### src/rtl/alu_bist.sv
// ---------------------------------------------------------------------------
// alu_bist -- built-in self-test initiator for the 64-bit ALU.
//
// Drives pseudo-random operand pairs (two free-running Galois LFSRs) through
// every supported ALU opcode, compresses each response into a 64-bit MISR
// and compares the final signature against GOLDEN_SIG.
//
// Ports
//   clk          in   system clock, rising edge
//   reset        in   synchronous, active-high reset
//   start        in   begin a run; only looked at in IDLE or DONE
//   a, b         out  registered ALU operands
//   alu_control  out  registered ALU opcode
//   ALUresult    in   ALU result (combinational from a/b/alu_control)
//   zero         in   ALU zero flag
//   busy         out  run in progress; datapath mux select
//   done         out  run complete; level, held until next start or reset
//   pass         out  valid while done=1; signature matched GOLDEN_SIG
//   signature    out  current MISR value
//
// Handshake: start is a level sampled on the rising edge while the engine
// is IDLE or DONE; it is ignored while busy=1. busy and done are mutually
// exclusive levels; pass is meaningful only while done=1. The ALU consumer
// must gate on busy, because a/b/alu_control keep their last values in
// IDLE and DONE.
//
// Each vector takes two cycles: DRIVE loads the operands, SAMPLE folds the
// ALU response (computed from the operands held since the previous edge)
// into the MISR. The FSM state is held in state_q.
// ---------------------------------------------------------------------------
module alu_bist #(
  parameter int          WIDTH        = 64,
  parameter int          NUM_PATTERNS = 16,
  parameter logic [63:0] SEED_A       = 64'h0000_0000_0000_0001,
  parameter logic [63:0] SEED_B       = 64'h0000_0000_0000_0002,
  parameter logic [63:0] GOLDEN_SIG   = 64'h0
) (
  input  logic             clk,
  input  logic             reset,
  input  logic             start,
  output logic [WIDTH-1:0] a,
  output logic [WIDTH-1:0] b,
  output logic [3:0]       alu_control,
  input  logic [WIDTH-1:0] ALUresult,
  input  logic             zero,
  output logic             busy,
  output logic             done,
  output logic             pass,
  output logic [WIDTH-1:0] signature
);

  typedef enum logic [1:0] {
    S_IDLE   = 2'd0,
    S_DRIVE  = 2'd1,
    S_SAMPLE = 2'd2,
    S_DONE   = 2'd3
  } state_t;

  // Feedback taps shared by both LFSRs and the MISR.
  localparam logic [63:0] POLY = 64'h1B;

  // An all-zero seed would lock the LFSR at zero forever.
  localparam logic [63:0] SEED_A_EFF = (SEED_A == 64'h0) ? 64'h1 : SEED_A;
  localparam logic [63:0] SEED_B_EFF = (SEED_B == 64'h0) ? 64'h1 : SEED_B;

  localparam logic [15:0] LAST_PAT = 16'(NUM_PATTERNS - 1);
  localparam logic [3:0]  LAST_OP  = 4'd9;

  function automatic logic [63:0] lfsr_step(input logic [63:0] q);
    lfsr_step = {q[62:0], 1'b0} ^ (q[63] ? POLY : 64'h0);
  endfunction

  function automatic logic [3:0] opcode(input logic [3:0] idx);
    case (idx)
      4'd0:    opcode = 4'b0000; // AND
      4'd1:    opcode = 4'b0001; // OR
      4'd2:    opcode = 4'b0010; // ADD
      4'd3:    opcode = 4'b0110; // SUB
      4'd4:    opcode = 4'b0111; // SLT
      4'd5:    opcode = 4'b1000; // XOR
      4'd6:    opcode = 4'b1001; // SLL
      4'd7:    opcode = 4'b1010; // SRL
      4'd8:    opcode = 4'b1011; // SRA
      4'd9:    opcode = 4'b1100; // SLTU
      default: opcode = 4'b0000;
    endcase
  endfunction

  state_t      state_q, state_d;
  logic [3:0]  op_idx_q, op_idx_d;
  logic [15:0] pat_cnt_q, pat_cnt_d;
  logic [63:0] lfsr_a_q, lfsr_a_d;
  logic [63:0] lfsr_b_q, lfsr_b_d;
  logic [63:0] a_q, a_d;
  logic [63:0] b_q, b_d;
  logic [3:0]  ctl_q, ctl_d;
  logic [63:0] sig_q, sig_d;
  logic        busy_q, busy_d;
  logic        done_q, done_d;
  logic        pass_q, pass_d;

  logic [63:0] sig_next;
  logic [63:0] lfsr_a_next;
  logic [63:0] lfsr_b_next;
  logic        last_vec;

  assign sig_next = {sig_q[62:0], 1'b0} ^ (sig_q[63] ? POLY : 64'h0)
                  ^ ALUresult ^ {63'b0, zero};
  assign lfsr_a_next = lfsr_step(lfsr_a_q);
  assign lfsr_b_next = lfsr_step(lfsr_b_q);
  assign last_vec    = (op_idx_q == LAST_OP) && (pat_cnt_q == LAST_PAT);

  always_comb begin
    state_d   = state_q;
    op_idx_d  = op_idx_q;
    pat_cnt_d = pat_cnt_q;
    lfsr_a_d  = lfsr_a_q;
    lfsr_b_d  = lfsr_b_q;
    a_d       = a_q;
    b_d       = b_q;
    ctl_d     = ctl_q;
    sig_d     = sig_q;
    busy_d    = busy_q;
    done_d    = done_q;
    pass_d    = pass_q;

    case (state_q)
      S_IDLE, S_DONE: begin
        if (start) begin
          // The first vector is the seed pair itself.
          lfsr_a_d  = SEED_A_EFF;
          lfsr_b_d  = SEED_B_EFF;
          a_d       = SEED_A_EFF;
          b_d       = SEED_B_EFF;
          op_idx_d  = 4'd0;
          pat_cnt_d = 16'd0;
          ctl_d     = opcode(4'd0);
          sig_d     = 64'h0;
          busy_d    = 1'b1;
          done_d    = 1'b0;
          pass_d    = 1'b0;
          state_d   = S_SAMPLE;
        end
      end

      S_SAMPLE: begin
        sig_d = sig_next;
        if (last_vec) begin
          busy_d  = 1'b0;
          done_d  = 1'b1;
          pass_d  = (sig_next == GOLDEN_SIG);
          state_d = S_DONE;
        end else begin
          state_d = S_DRIVE;
        end
      end

      S_DRIVE: begin
        // LFSRs run continuously across opcodes; no reseed at the wrap.
        lfsr_a_d = lfsr_a_next;
        lfsr_b_d = lfsr_b_next;
        a_d      = lfsr_a_next;
        b_d      = lfsr_b_next;
        if (pat_cnt_q == LAST_PAT) begin
          pat_cnt_d = 16'd0;
          op_idx_d  = op_idx_q + 4'd1;
        end else begin
          pat_cnt_d = pat_cnt_q + 16'd1;
        end
        ctl_d   = opcode(op_idx_d);
        state_d = S_SAMPLE;
      end

      default: state_d = S_IDLE;
    endcase
  end

  always_ff @(posedge clk) begin
    if (reset) begin
      state_q   <= S_IDLE;
      op_idx_q  <= 4'd0;
      pat_cnt_q <= 16'd0;
      lfsr_a_q  <= SEED_A_EFF;
      lfsr_b_q  <= SEED_B_EFF;
      a_q       <= 64'h0;
      b_q       <= 64'h0;
      ctl_q     <= 4'd0;
      sig_q     <= 64'h0;
      busy_q    <= 1'b0;
      done_q    <= 1'b0;
      pass_q    <= 1'b0;
    end else begin
      state_q   <= state_d;
      op_idx_q  <= op_idx_d;
      pat_cnt_q <= pat_cnt_d;
      lfsr_a_q  <= lfsr_a_d;
      lfsr_b_q  <= lfsr_b_d;
      a_q       <= a_d;
      b_q       <= b_d;
      ctl_q     <= ctl_d;
      sig_q     <= sig_d;
      busy_q    <= busy_d;
      done_q    <= done_d;
      pass_q    <= pass_d;
    end
  end

  assign a           = a_q;
  assign b           = b_q;
  assign alu_control = ctl_q;
  assign signature   = sig_q;
  assign busy        = busy_q;
  assign done        = done_q;
  assign pass        = pass_q;

endmodule

### config.mk
export PLATFORM = asap7
export DESIGN_NAME = alu_bist
export DESIGN_NICKNAME = d
export VERILOG_FILES = /design/src/rtl/alu_bist.sv
export SDC_FILE = /design/constraint.sdc
export NUM_CORES = 1
export LEC_CHECK = 0
export BUFFER_PORTS_ARGS = -buffer_cell BUFx3_ASAP7_75t_R
export CORE_MARGIN = 1.2
export CORE_UTILIZATION = 55
export CORNER = WC
export DETAILED_ROUTE_END_ITERATION = 7
export PLACE_DENSITY = 0.92
export SETUP_SLACK_MARGIN = 10.0
export SLEW_MARGIN = 10
export SYNTH_ARGS = -nofsm -noshare
export SYNTH_HDL_FRONTEND = slang
export SYNTH_SLANG_ARGS = --single-unit
### constraint.sdc
# times in ps, capacitances in fF
create_clock -name clk -period 480 [get_ports clk]
set_input_delay 120 -clock clk [delete_from_list [all_inputs] [get_ports clk]]
set_output_delay 120 -clock clk [all_outputs]
set_load 1 [all_outputs]
# == Word level (Yosys, flattened, before mapping) ==
# Memory sizes are Yosys's and may differ from the RTL's.
# Cells that the tools add are included.
# classes
n_addsub,2
eq_ne,7
mux,28
bitwise_logic,5
n_reduce_logical,9
# ops
operator,count
$pmux 64 s2,3
$mux 64,3
$xor 64x5->64,3
$logic_not 64->1,1
$xor 64x1->64,1
$xor 64x64->64,1
$mux 16,2
$pmux 16 s2,1
$add 16x1->16 const B,1
$eq 16x4->1 const B,1
$pmux 4 s2,2
$mux 5,3
$mux 4,3
$pmux 1 s2,3
$pmux 2 s3,1
$mux 1,5
$add 4x1->4 const B,1
$eq 2x2->1 const B,2
$eq 4x4->1 const B,1
$mux 2,2
$ne 2x2->1 const B,2
$reduce_and 2->1,2
$reduce_bool 2->1,2
$reduce_and 3->1,1
4 further kinds,4
# totals
regBits,349
rom_bits,64
in_bits,68
out_inout_bits,199
mem_count,1
# mem_list
name,words,width,rd,rd_ports_with_merged_regs,write_ports,line,text
(name not given),16,4,1,0,0,74,case (idx)

# == Logic depth before layout (Yosys ltp) ==
# Gate-level depths: netlist of run 1.
# depth
word_depth,7
ltp_mapped,8

# == Worst setup path after synthesis of run 1 ==
# No wires, ideal clock.
# synth_timing
path_type,reg-to-reg
start,register pat_cnt_q[0]
end,register pat_cnt_q[13]
setup_ps,27.6
arrival_time_ps,432.5
required_time_ps,452.4
slack_ps,19.9
stages_incl_launch_ff,7
period_less_slack_ps,460.1
path_cell_list,DFFHQNx1 -> BUFx6f -> OR3x1 -> OR5x1 -> OR5x1 -> XOR2x2 -> AND2x4
# synth_via
elab_chain_len,3
elab_cells_between_ends,4
# synth_lines
item,line,text
"start, declared",91,"logic [15:0] pat_cnt_q, pat_cnt_d;"
"start signal, assigned",195,pat_cnt_q <= pat_cnt_d;
$add 16x1->16 / $eq 16x4->1 (equally long branches),"168, 164",
$mux 16 (*),164,if (pat_cnt_q == LAST_PAT) begin
$pmux 16 s2 (*),127,case (state_q)
# Every way passes the cells marked *; elsewhere a longest branch is shown, timed or not.
# A chain may end at the register's enable or synchronous reset.

# == Worst setup path after layout of run 1 ==
# layout_timing
start,register pat_cnt_q[4]
end,register pat_cnt_q[13]
# Same word-level chain as after synthesis.

==> results of run 1 <==
## layer usage
layer	track usage	part of all wire	vias up
M6	0	0	0
M3	0.1962	0.47	741
M2	0.2215	0.35	5702
M1	-	-	4328
M4	0.05358	0.15	111
M5	0.01776	0.028	0
M7	0	0	-
## flip-flops by register name, indices dropped and copies added, names as in the netlist
register and flops:
signature 64, pass 1, state_q 2, op_idx_q 4, pat_cnt_q 16, lfsr_a_q 64
a 1, b 1, done 1, alu_control 4, busy 1, lfsr_b_q 64
## report_power, final
part	switching, mW	total [mW]	internal (mW)
clock network	0.145	0.337	0.192
logic	0.0723	0.139	0.0650
registers	0.0109	0.460	0.449
## logic make-up after synthesis
| family | Yosys count |
|---|---|
| AO/OA/AOI/OAI | 247 |
| adder cells (fa/ha/maj) | 3 |
| AND/OR/NAND/NOR | 289 |
| buffers and inverters | 436 |
| XOR/XNOR | 78 |
| flip-flops | 223 |
## cell type report
cell class,instances,share of cell area
Sequential cell,223,0.3596
Tap cell,124,0.01999
Inverter,217,0.05287
Clock buffer,47,0.03587
Multi-Input combinational cell,617,0.3862
Timing Repair Buffer,298,0.1454
## placed cells by master (no fill, tap or decap), types with 12 or more instances in the layout
| cell | count |
|---|---|
| AND2x2 | 204 |
| AND4x1 | 24 |
| AO21x1 | 12 |
| AO32x1 | 132 |
| BUFx2 | 34 |
| BUFx3 | 267 |
| BUFx8 | 24 |
| DFFHQNx1 | 222 |
| INVx1 | 215 |
| NAND2x1 | 13 |
| OAI22x1 | 65 |
| XOR2x2 | 68 |
## path summary, 6_finish.rpt
check | start | to | slack [ps] | depth (start not counted)
min reg2reg | lfsr_b_q[1]$_SDFFE_PP1P_ | lfsr_b_q[2]$_SDFFE_PP0P_ | 98 | 2
max reg2reg | pat_cnt_q[4]$_SDFFE_PP0P_ | pat_cnt_q[13]$_SDFFE_PP0P_ | 24 | 5
min | reset | pat_cnt_q[4]$_SDFFE_PP0P_ | 22 | 2
max | pat_cnt_q[4]$_SDFFE_PP0P_ | pat_cnt_q[13]$_SDFFE_PP0P_ | 24 | 5
## per-stage QoR
step,util,cells,setup WS (ps)
after global routing,0.6353,1526,13.24
final,0.6353,1526,23.82
after global placement,0.6125,1479,39.10
after floorplan,-,1276,19.86
after detailed placement,0.6125,1479,32.57
after CTS,0.6353,1526,28.79
## worst register-to-register path, stage delays in order, from the launching register on
cell,delay (ps)
DFFHQNx1,101
OR3x1,62
OR5x1,86
OR5x1,94
XOR2x2,61
AND2x4,27
==> flow_summary_export.csv, run 1 <==
group,metric,value,unit
global_route,grt_max_degree,112,
worst_setup_path,required,596,ps
clock_tree,postCtsSetupRepairBufs,0,
timing,finalCritPeriodShare,0.9504,
logic_synthesis,synth_compound_area_frac,0.1908,
floorplan,die_y,19.48,um
timing,maxSlewViolCount,0,
logic_synthesis,syn_area,160.5,um^2
place,gp_congestion,0.5405,
clock_tree,cts_made_buffers,27,
logic_synthesis,synthXorXnorAreaFrac,0.07793,
timing,fin_crit,456.2,ps
detailed_routing,finalWirelength,3226,um
logic_synthesis,synth_flop_cell,"DFFHQNx1",
detailed_routing,ant_nets,0,
pwr,power_density,5179,mW/mm^2
pwr,fin_total_pwr,0.9369,mW
finish,fin_nets,1452,
logic_synthesis,synth-adder-area-share,0.002452,
logic_synthesis,yosys.area_share.simple,0.1640,
clock_tree,cts_tree,"built",
timing,tns,0,ps
timing,relSlewSlack,0.1283,
global_route,grt_pass1_vias,10370,
detailed_routing,drt-initial-drc-count,335,
place,io_buffers,266,
logic_synthesis,async_flop_share,0,
clock_tree,clock_latency,141,ps
worst_setup_path,critPathTopFamily,"simple AND/OR/NAND/NOR gates",
logic_synthesis,synth_area_leaders,"DFFHQNx1 41%, AND2x2 11%, AO32x1 9.6%",
worst_setup_path,worstPathArrival,572,ps
global_route,grt_overflow,0,
clock_tree,clk_pin_slew,23,ps
pwr,peakVddDrop,2.516,mV
detailed_routing,wl_m3,1518,um
place,place_area,174.4,um^2
detailed_routing,vias_per_cell,7.131,
timing,clock_skew,11.42,ps
timing,max_freq,2192,MHz
clock_tree,clockRootBuffer,"BUFx4",
finish,nFillCells,1269,
clock_tree,cts_max_level,1,
clock_tree,cts_hold_repair.buffers,0,
worst_setup_path,critical_path.max_fanout,5,
logic_synthesis,ys_seq_area_frac,0.4051,
worst_setup_path,critPathSlowestCell,"DFFHQNx1",
logic_synthesis,yosys-top-cells-count,"223 x DFFHQNx1, 217 x INVx1, 211 x BUFx2",
floorplan,dieArea,379.6,um^2
detailed_routing,drt_first_pass_iters,4,
detailed_routing,drc,0,
floorplan,die_w,19.48,um
logic_synthesis,ys_ff_latch,223,
clock_tree,clockBufferDepth,3,
finish,seqCellArea,65.06,um^2
floorplan,ios,267,
logic_synthesis,synth.most_common_cell,"DFFHQNx1",
detailed_routing,wl_per_cell,2.114,um
worst_setup_path,cp_slowest_stage_delay,101,ps
floorplan,core-area,284.7,um^2
run_status,outcome,"complete, no violations",
logic_synthesis,ys_types,32,
finish,multi_input_area,69.87,um^2
finish,fin_area,180.9,um^2
global_route,track_usage,0.1001,
detailed_routing,vias,10880,
floorplan,num_rows,62,
pwr,p_leak,2764,nW
logic_synthesis,synth_comb_area_leader,"compound AO/OA/AOI/OAI gates",
detailed_routing,wl_m4,474,um
finish,num_antenna_cells,0,
timing,hold_violations,0,
logic_synthesis,synthesis.nets,1344,
place,hpwl,2341,um
timing,holdWs,21.54,ps
floorplan,initial_core_util,0.5637,
worst_setup_path,crit_path_end_kind,"flop",
min_path,hold_class,"input pin to flop",
finish,syn_to_final_growth,12.69,%
timing,setup_viol,0,
logic_synthesis,yosys.area.top_type,"DFFHQNx1",
logic_synthesis,syn_inst,1276,
timing,rsz0062_at_grt,"false",
global_route,grt_pass1_wl,5169,um
detailed_routing,wl_m2,1143,um
clock_tree,clock_sink_count,223,
worst_setup_path,path_buf_inv,0,
clock_tree,ctsResizeCount,0,
worst_setup_path,crit_path_start_kind,"flop",
worst_setup_path,path_class,"flop to flop",
logic_synthesis,ys_warn_count,1,
logic_synthesis,synth_top_area_frac,0.4051,
timing,tightest_slew,278.9,ps
finish,drive_above_1_share,0.4693,
worst_setup_path,path_cells,"OR3x1 > OR5x1 > OR5x1 > XOR2x2 > AND2x4",
job,maxCapViolations,0,
logic_synthesis,postSynthAreaPerCell,0.1258,um^2
worst_setup_path,crit_top_cell,"OR5x1",
No activity file was read; power rests on OpenSTA's default activity.
==> run 2, diff against run 1 <==
==> constraint.sdc (replaced) <==
# times in ps, capacitances in fF
create_clock -name clk -period 580 [get_ports clk]
set_input_delay 145 -clock clk [delete_from_list [all_inputs] [get_ports clk]]
set_output_delay 145 -clock clk [all_outputs]
set_load 1 [all_outputs]
==> run 2 against run 1 <==
  * Worst setup slack better by 66 ps
  * Maximum frequency down 7.0%
  * Largest cell class unchanged
  * Die area unchanged
  * Sequential power down 17%
  * Critical path type unchanged
  * Register-to-register slack better by 66 ps
  * Cell area down 1.1%
  * Count of clock-buffer cells in the layout down 5
  * Clock power down 20%
  * Via count up 0.75%
==> flow_summary_export.csv, run 2 (same netlist as run 1, synthesis figures left out) <==
group,metric,value,unit
run_status,outcome,"complete, no violations",
global_route,grt_max_degree,131,
timing,max_freq,2039,MHz
finish,fin_nets,1432,
min_path,hold_depth,2,
finish,num_antenna_cells,0,
detailed_routing,vias,10960,
timing,tightest_slew,292.7,ps
timing,relSlewSlack,0.08520,
finish,drive_above_1_share,0.4601,
floorplan,num_rows,62,
global_route,grtUsagem3,0.1908,
detailed_routing,finalWirelength,3194,um
finish,final_util,0.6283,
clock_tree,clockBufferDepth,3,
worst_setup_path,required,700,ps
finish,layout_common_cells,"266 x BUFx3, 222 x DFFHQNx1, 215 x INVx1",
global_route,track_usage,0.09781,
finish,mostFrequentLayoutCell,"BUFx3",
floorplan,die_w,19.48,um
place,gp_congestion,0.5433,
timing,maxSlewViolCount,0,
clock_tree,cts_tree,"built",
global_route,grt_pass1_wl,5055,um
worst_setup_path,worstPathArrival,610,ps
floorplan,die_y,19.48,um
finish,syn_to_final_growth,11.44,%
floorplan,core-area,284.7,um^2
place,io_buffers,266,
detailed_routing,ant_nets,0,
global_route,use_m2,0.2150,
worst_setup_path,crit_path_start_kind,"flop",
clock_tree,clock_sink_count,223,
place,dp.cells,1459,
global_route,grt-busiest-layer,"M2",
job,maxCapViolations,0,
floorplan,ios,267,
worst_setup_path,worst-r2r-cell-count,5,
worst_setup_path,crit_path_end_kind,"flop",
floorplan,initial_core_util,0.5637,
finish,stdcell_count,1502,
worst_setup_path,reg2reg_to,"pat_cnt_q[13]$_SDFFE_PP0P_",
timing,fin_crit,490.4,ps
timing,finalCritPeriodShare,0.8454,
global_route,grtUsagem4,0.05124,
min_path,hold_class,"input pin to flop",
timing,clock_skew,10.61,ps
timing,setup_viol,0,
timing,holdWs,49.31,ps
timing,rsz0062_at_grt,"false",
global_route,grt_overflow,0,
floorplan,dieArea,379.6,um^2
pwr,peakVddDrop,2.147,mV
detailed_routing,drt-initial-drc-count,462,
detailed_routing,vias_per_cell,7.300,
worst_setup_path,path_class,"flop to flop",
min_path,min_from,"reset",
worst_setup_path,critical_path.max_fanout,6,
clock_tree,cts_hold_repair.buffers,0,
clock_tree,clk_pin_slew,23,ps
clock_tree,cts_max_level,1,
clock_tree,clock_latency,141,ps
clock_tree,ctsResizeCount,0,
worst_setup_path,worst-r2r-setup-slack,90,ps
detailed_routing,drc,0,
min_path,min_to,"pat_cnt_q[4]$_SDFFE_PP0P_",
clock_tree,postCtsSetupRepairBufs,0,
worst_setup_path,r2r-start,"pat_cnt_q[0]$_SDFFE_PP0P_",
pwr,p_leak,2727,nW
detailed_routing,wl_per_cell,2.126,um
pwr,power_density,4277,mW/mm^2
timing,hold_violations,0,
clock_tree,clockRootBuffer,"BUFx4",
clock_tree,cts_made_buffers,27,
timing,tns,0,ps
detailed_routing,drt_first_pass_iters,4,
global_route,grt_pass1_vias,10160,
place,hpwl,2275,um
[run 2: power by group]
group	switching, mW	internal (mW)
sequential	0.00887	0.371
clock	0.121	0.150
combinational	0.0592	0.0522
[run 2: layout make-up]
class / count / area [um^2]
timing repair buffer: 278 / 24.64
fill: 1258 / 105.9
inverter: 217 / 9.564
multi-input combinational: 617 / 69.87
clock buffer: 42 / 6.080
sequential: 223 / 65.06
tap: 124 / 3.616
clock inverter: 1 / 0.07290
[run 2: critical path, stage by stage, from the launching register on]
cell and delay (ps):
DFFHQNx1 112, OR3x1 74, OR5x1 101, OR5x1 96
XOR2x2 60, AND2x4 26
[run 2: worst max path at each step]
| stage | from | end | slack [ps] | depth (start not counted) |
|---|---|---|---|---|
| 6_report | pat_cnt_q[0]$_SDFFE_PP0P_ | pat_cnt_q[13]$_SDFFE_PP0P_ | 90 | 5 |
| 5_1_grt | pat_cnt_q[0]$_SDFFE_PP0P_ | pat_cnt_q[13]$_SDFFE_PP0P_ | 79 | 5 |
| 4_1_cts | pat_cnt_q[0]$_SDFFE_PP0P_ | pat_cnt_q[13]$_SDFFE_PP0P_ | 92 | 5 |
| 3_5_place_dp | pat_cnt_q[0]$_SDFFE_PP0P_ | pat_cnt_q[13]$_SDFFE_PP0P_ | 92 | 5 |
| 3_3_place_gp | start | alu_control[0]$_SDFFE_PP0P_ | 96 | 7 |
| 2_1_floorplan | pat_cnt_q[0]$_SDFFE_PP0P_ | pat_cnt_q[13]$_SDFFE_PP0P_ | 120 | 6 |
[run 2: metrics by stage]
step / worst slack [ps] / area [um^2] / total power [mW]
2_1_floorplan: 119.9 / 160.5 / 0.4811
3_3_place_gp: 96.32 / 172.7 / 0.5050
3_5_place_dp: 91.94 / 172.7 / 0.5059
4_1_cts: 92.33 / 178.9 / 0.7676
5_1_grt: 79.38 / 178.9 / 0.7855
6_report: 89.64 / 178.9 / 0.7651
[run 2: layer usage]
layer | wire length, um | vias to the layer above | part of all wire
M7 | 0 | - | 0
M6 | 0 | 0 | 0
M5 | 115 | 2 | 0.036
M4 | 452 | 149 | 0.14
M3 | 1489 | 730 | 0.47
M2 | 1136 | 5799 | 0.36
M1 | - | 4284 | -
==> run 3, diff against run 2 <==
--- a/config.mk
+++ b/config.mk
@@ -5,6 +5,7 @@
 export SDC_FILE = /design/constraint.sdc
 export NUM_CORES = 1
 export LEC_CHECK = 0
+export ABC_AREA = 1
 export BUFFER_PORTS_ARGS = -buffer_cell BUFx3_ASAP7_75t_R
 export CORE_MARGIN = 1.2
 export CORE_UTILIZATION = 55
==> constraint.sdc (replaced) <==
# times in ps, capacitances in fF
create_clock -name clk -period 465 [get_ports clk]
set_input_delay 116.25 -clock clk [delete_from_list [all_inputs] [get_ports clk]]
set_output_delay 116.25 -clock clk [all_outputs]
set_load 1 [all_outputs]
==> run 3 against run 2 <==
  * Die area up 1.6%
  * Power up 28%
  * Core utilization up 1.3 points
  * Critical endpoint is now alu_control[1]$_SDFFE_PP0P_
  * Sequential power up 24%
  * Synthesized cell count up 4.5%
  * Combinational power up 30%
  * Non-clock buffer count up 38
  * Largest power group unchanged
  * Count of clock-buffer cells in the layout up 6
  * Final cell count up 6.8%
  * Register-to-register slack worse by 74 ps
  * Global-route usage up 0.32 points
==> flow_summary_export.csv, run 3 <==
group,metric,value,unit
logic_synthesis,synth_area_leaders,"DFFHQNx1 40%, AO32x1 14%, AND2x2 11%",
detailed_routing,finalWirelength,3454,um
global_route,grt_pass1_vias,10780,
worst_setup_path,critical_path.max_fanout,4,
min_path,hold_class,"input pin to flop",
logic_synthesis,ys_seq_area_frac,0.3979,
pwr,pwr-share-comb,0.150,
timing,hold_violations,0,
clock_tree,clock_sink_count,223,
run_status,outcome,"complete, no violations",
timing,holdWs,23.71,ps
floorplan,core-area,292.1,um^2
detailed_routing,drt_first_pass_iters,4,
logic_synthesis,synth_comb_area_leader,"simple AND/OR/NAND/NOR gates",
finish,final_util,0.6408,
logic_synthesis,synth_top_area_frac,0.3979,
worst_setup_path,cp_slowest_stage_delay,86,ps
finish,nFillCells,1272,
worst_setup_path,required,585,ps
global_route,grtUsagem3,0.1954,
worst_setup_path,crit_path_end_kind,"flop",
detailed_routing,vias_per_cell,7.244,
floorplan,initial_core_util,0.5595,
pwr,clkPwrFrac,0.370,
worst_setup_path,crit_top_cell,"NOR2x1",
detailed_routing,drt-initial-drc-count,384,
global_route,track_usage,0.1010,
pwr,power_density,5250,mW/mm^2
clock_tree,clockBufferDepth,3,
clock_tree,cts_max_level,1,
floorplan,die_w,19.64,um
place,gp_congestion,0.5563,
clock_tree,clockRootBuffer,"BUFx4",
logic_synthesis,synth_compound_area_frac,0.1742,
logic_synthesis,yosys.area_share.simple,0.1880,
clock_tree,clock_latency,149,ps
job,maxCapViolations,0,
logic_synthesis,synthXorXnorAreaFrac,0.07565,
timing,maxSlewViolCount,0,
global_route,grtUsagem4,0.06433,
logic_synthesis,ys_warn_count,1,
finish,layout_common_cells,"269 x BUFx3, 232 x INVx1, 221 x DFFHQNx1",
timing,tns,0,ps
logic_synthesis,synthesis.nets,1401,
clock_tree,cts_tree,"built",
timing,setup_viol,0,
timing,relSlewSlack,0.2496,
floorplan,die_y,19.64,um
clock_tree,cts_made_buffers,28,
timing,finalCritPeriodShare,0.9663,
pwr,p_leak,2841,nW
finish,fin_nets,1527,
floorplan,dieArea,385.7,um^2
worst_setup_path,critPathTopFamily,"simple AND/OR/NAND/NOR gates",
detailed_routing,ant_nets,0,
worst_setup_path,path_buf_inv,2,
detailed_routing,vias,11620,
worst_setup_path,critPathSlowestCell,"DFFHQNx1",
finish,mostFrequentLayoutCell,"BUFx3",
finish,fin_area,187.2,um^2
finish,num_antenna_cells,0,
pwr,power.switching,0.2354,mW
finish,seqCellArea,65.07,um^2
timing,clock_skew,14.81,ps
detailed_routing,wl_per_cell,2.153,um
timing,tightest_slew,240.1,ps
logic_synthesis,synth.most_common_cell,"INVx1",
timing,rsz0062_at_grt,"true",
logic_synthesis,syn_area,163.4,um^2
logic_synthesis,synth_flop_cell,"DFFHQNx1",
pwr,seqPwrFrac,0.480,
worst_setup_path,path_class,"flop to flop",
floorplan,num_rows,63,
global_route,grt_max_degree,131,
detailed_routing,drc,0,
pwr,internal_power,0.7445,mW
place,io_buffers,266,
worst_setup_path,worstPathArrival,569,ps
finish,multi_input_area,71.91,um^2
logic_synthesis,ys_ff_latch,223,
pwr,peakVddDrop,2.495,mV
logic_synthesis,yosys.area.top_type,"DFFHQNx1",
global_route,grt_overflow,0,
logic_synthesis,async_flop_share,0,
pwr,fin_total_pwr,0.9828,mW
clock_tree,clk_pin_slew,22,ps
pwr,p_sw_frac,0.2395,
timing,max_freq,2225,MHz
logic_synthesis,postSynthAreaPerCell,0.1226,um^2
finish,syn_to_final_growth,14.52,%
global_route,grt-busiest-layer,"M2",
worst_setup_path,crit_path_start_kind,"flop",
logic_synthesis,synth-adder-area-share,0,
worst_setup_path,path_cells,"NAND2x1 > NOR2x1 > NAND2x2 > BUFx3 > OAI21x1 > INVx1 > NOR2x1 > NAND3x2 > NAND2x1 > NOR2x1 > OAI21x1 > AOI21x1",
logic_synthesis,ys_types,37,
global_route,use_m2,0.2185,
floorplan,ios,267,
timing,fin_crit,449.3,ps
place,hpwl,2365,um
logic_synthesis,yosys-top-cells-count,"235 x INVx1, 223 x DFFHQNx1, 212 x BUFx2",
global_route,grt_pass1_wl,5283,um
finish,drive_above_1_share,0.4655,
logic_synthesis,syn_inst,1333,
place,place_area,177.1,um^2
[run 3: layout make-up]
type | count | share of cell area
multi-input cells | 651 | 0.3842
flip-flops and latches | 223 | 0.3476
repair buffers | 316 | 0.1538
inverters | 239 | 0.05702
clock buffers | 48 | 0.03583
well taps | 126 | 0.01963
clock inverters | 1 | 0.001869
[run 3: worst paths after layout]
kind	slack, ps	depth (start not counted)	to	from
setup reg to reg	16	12	alu_control[1]$_SDFFE_PP0P_	pat_cnt_q[15]$_SDFFE_PP0P_
setup / recovery	16	12	alu_control[1]$_SDFFE_PP0P_	pat_cnt_q[15]$_SDFFE_PP0P_
hold reg to reg	102	3	pass$_SDFFE_PP0P_	pass$_SDFFE_PP0P_
hold / removal	24	3	pat_cnt_q[15]$_SDFFE_PP0P_	reset
[run 3: logic make-up (layout without fill, tap and decap cells)]
family / count (synthesis) / in the layout
simple gates: 326 / 326
xor+xnor: 77 / 77
compound gates: 248 / 248
buf+inv: 459 / 604
flops: 223 / 223
[run 3: what timing repair did]
item	CTS	global route
hold endpoints to repair	0	5
endpoints found under the setup margin	0	9
setup buffers	0	14
hold buffers	0	2
gates resized for setup	0	3
[run 3: routing by layer]
metal | up-vias | wire [um]
M5 | 0 | 97
M4 | 133 | 575
M6 | 0 | 0
M3 | 906 | 1630
M1 | 4518 | -
M2 | 6063 | 1151
M7 | - | 0
[run 3: tightest hold or removal path: cells and delay by family]
family / cells / cell delay [ps]
AOI/OAI and AO/OA: 1 / 16
buffers and inverters: 2 / 55
[run 3: power by group through the flow]
| stage | clock network [mW] | logic (mW) | registers (mW) |
|---|---|---|---|
| floorplan | 0 | 0.107 | 0.486 |
| global placement | 0 | 0.139 | 0.487 |
| detailed placement | 0 | 0.141 | 0.487 |
| CTS | 0.367 | 0.141 | 0.472 |
| global route | 0.383 | 0.153 | 0.472 |
| finish | 0.364 | 0.147 | 0.472 |
[run 3: metrics by stage]
step / setup slack [ps] / cells
2_1_floorplan: 32.56 / 1333
3_3_place_gp: 28.62 / 1534
3_5_place_dp: 19.70 / 1534
4_1_cts: 14.67 / 1583
5_1_grt: -0.2416 / 1604
6_report: 15.66 / 1604
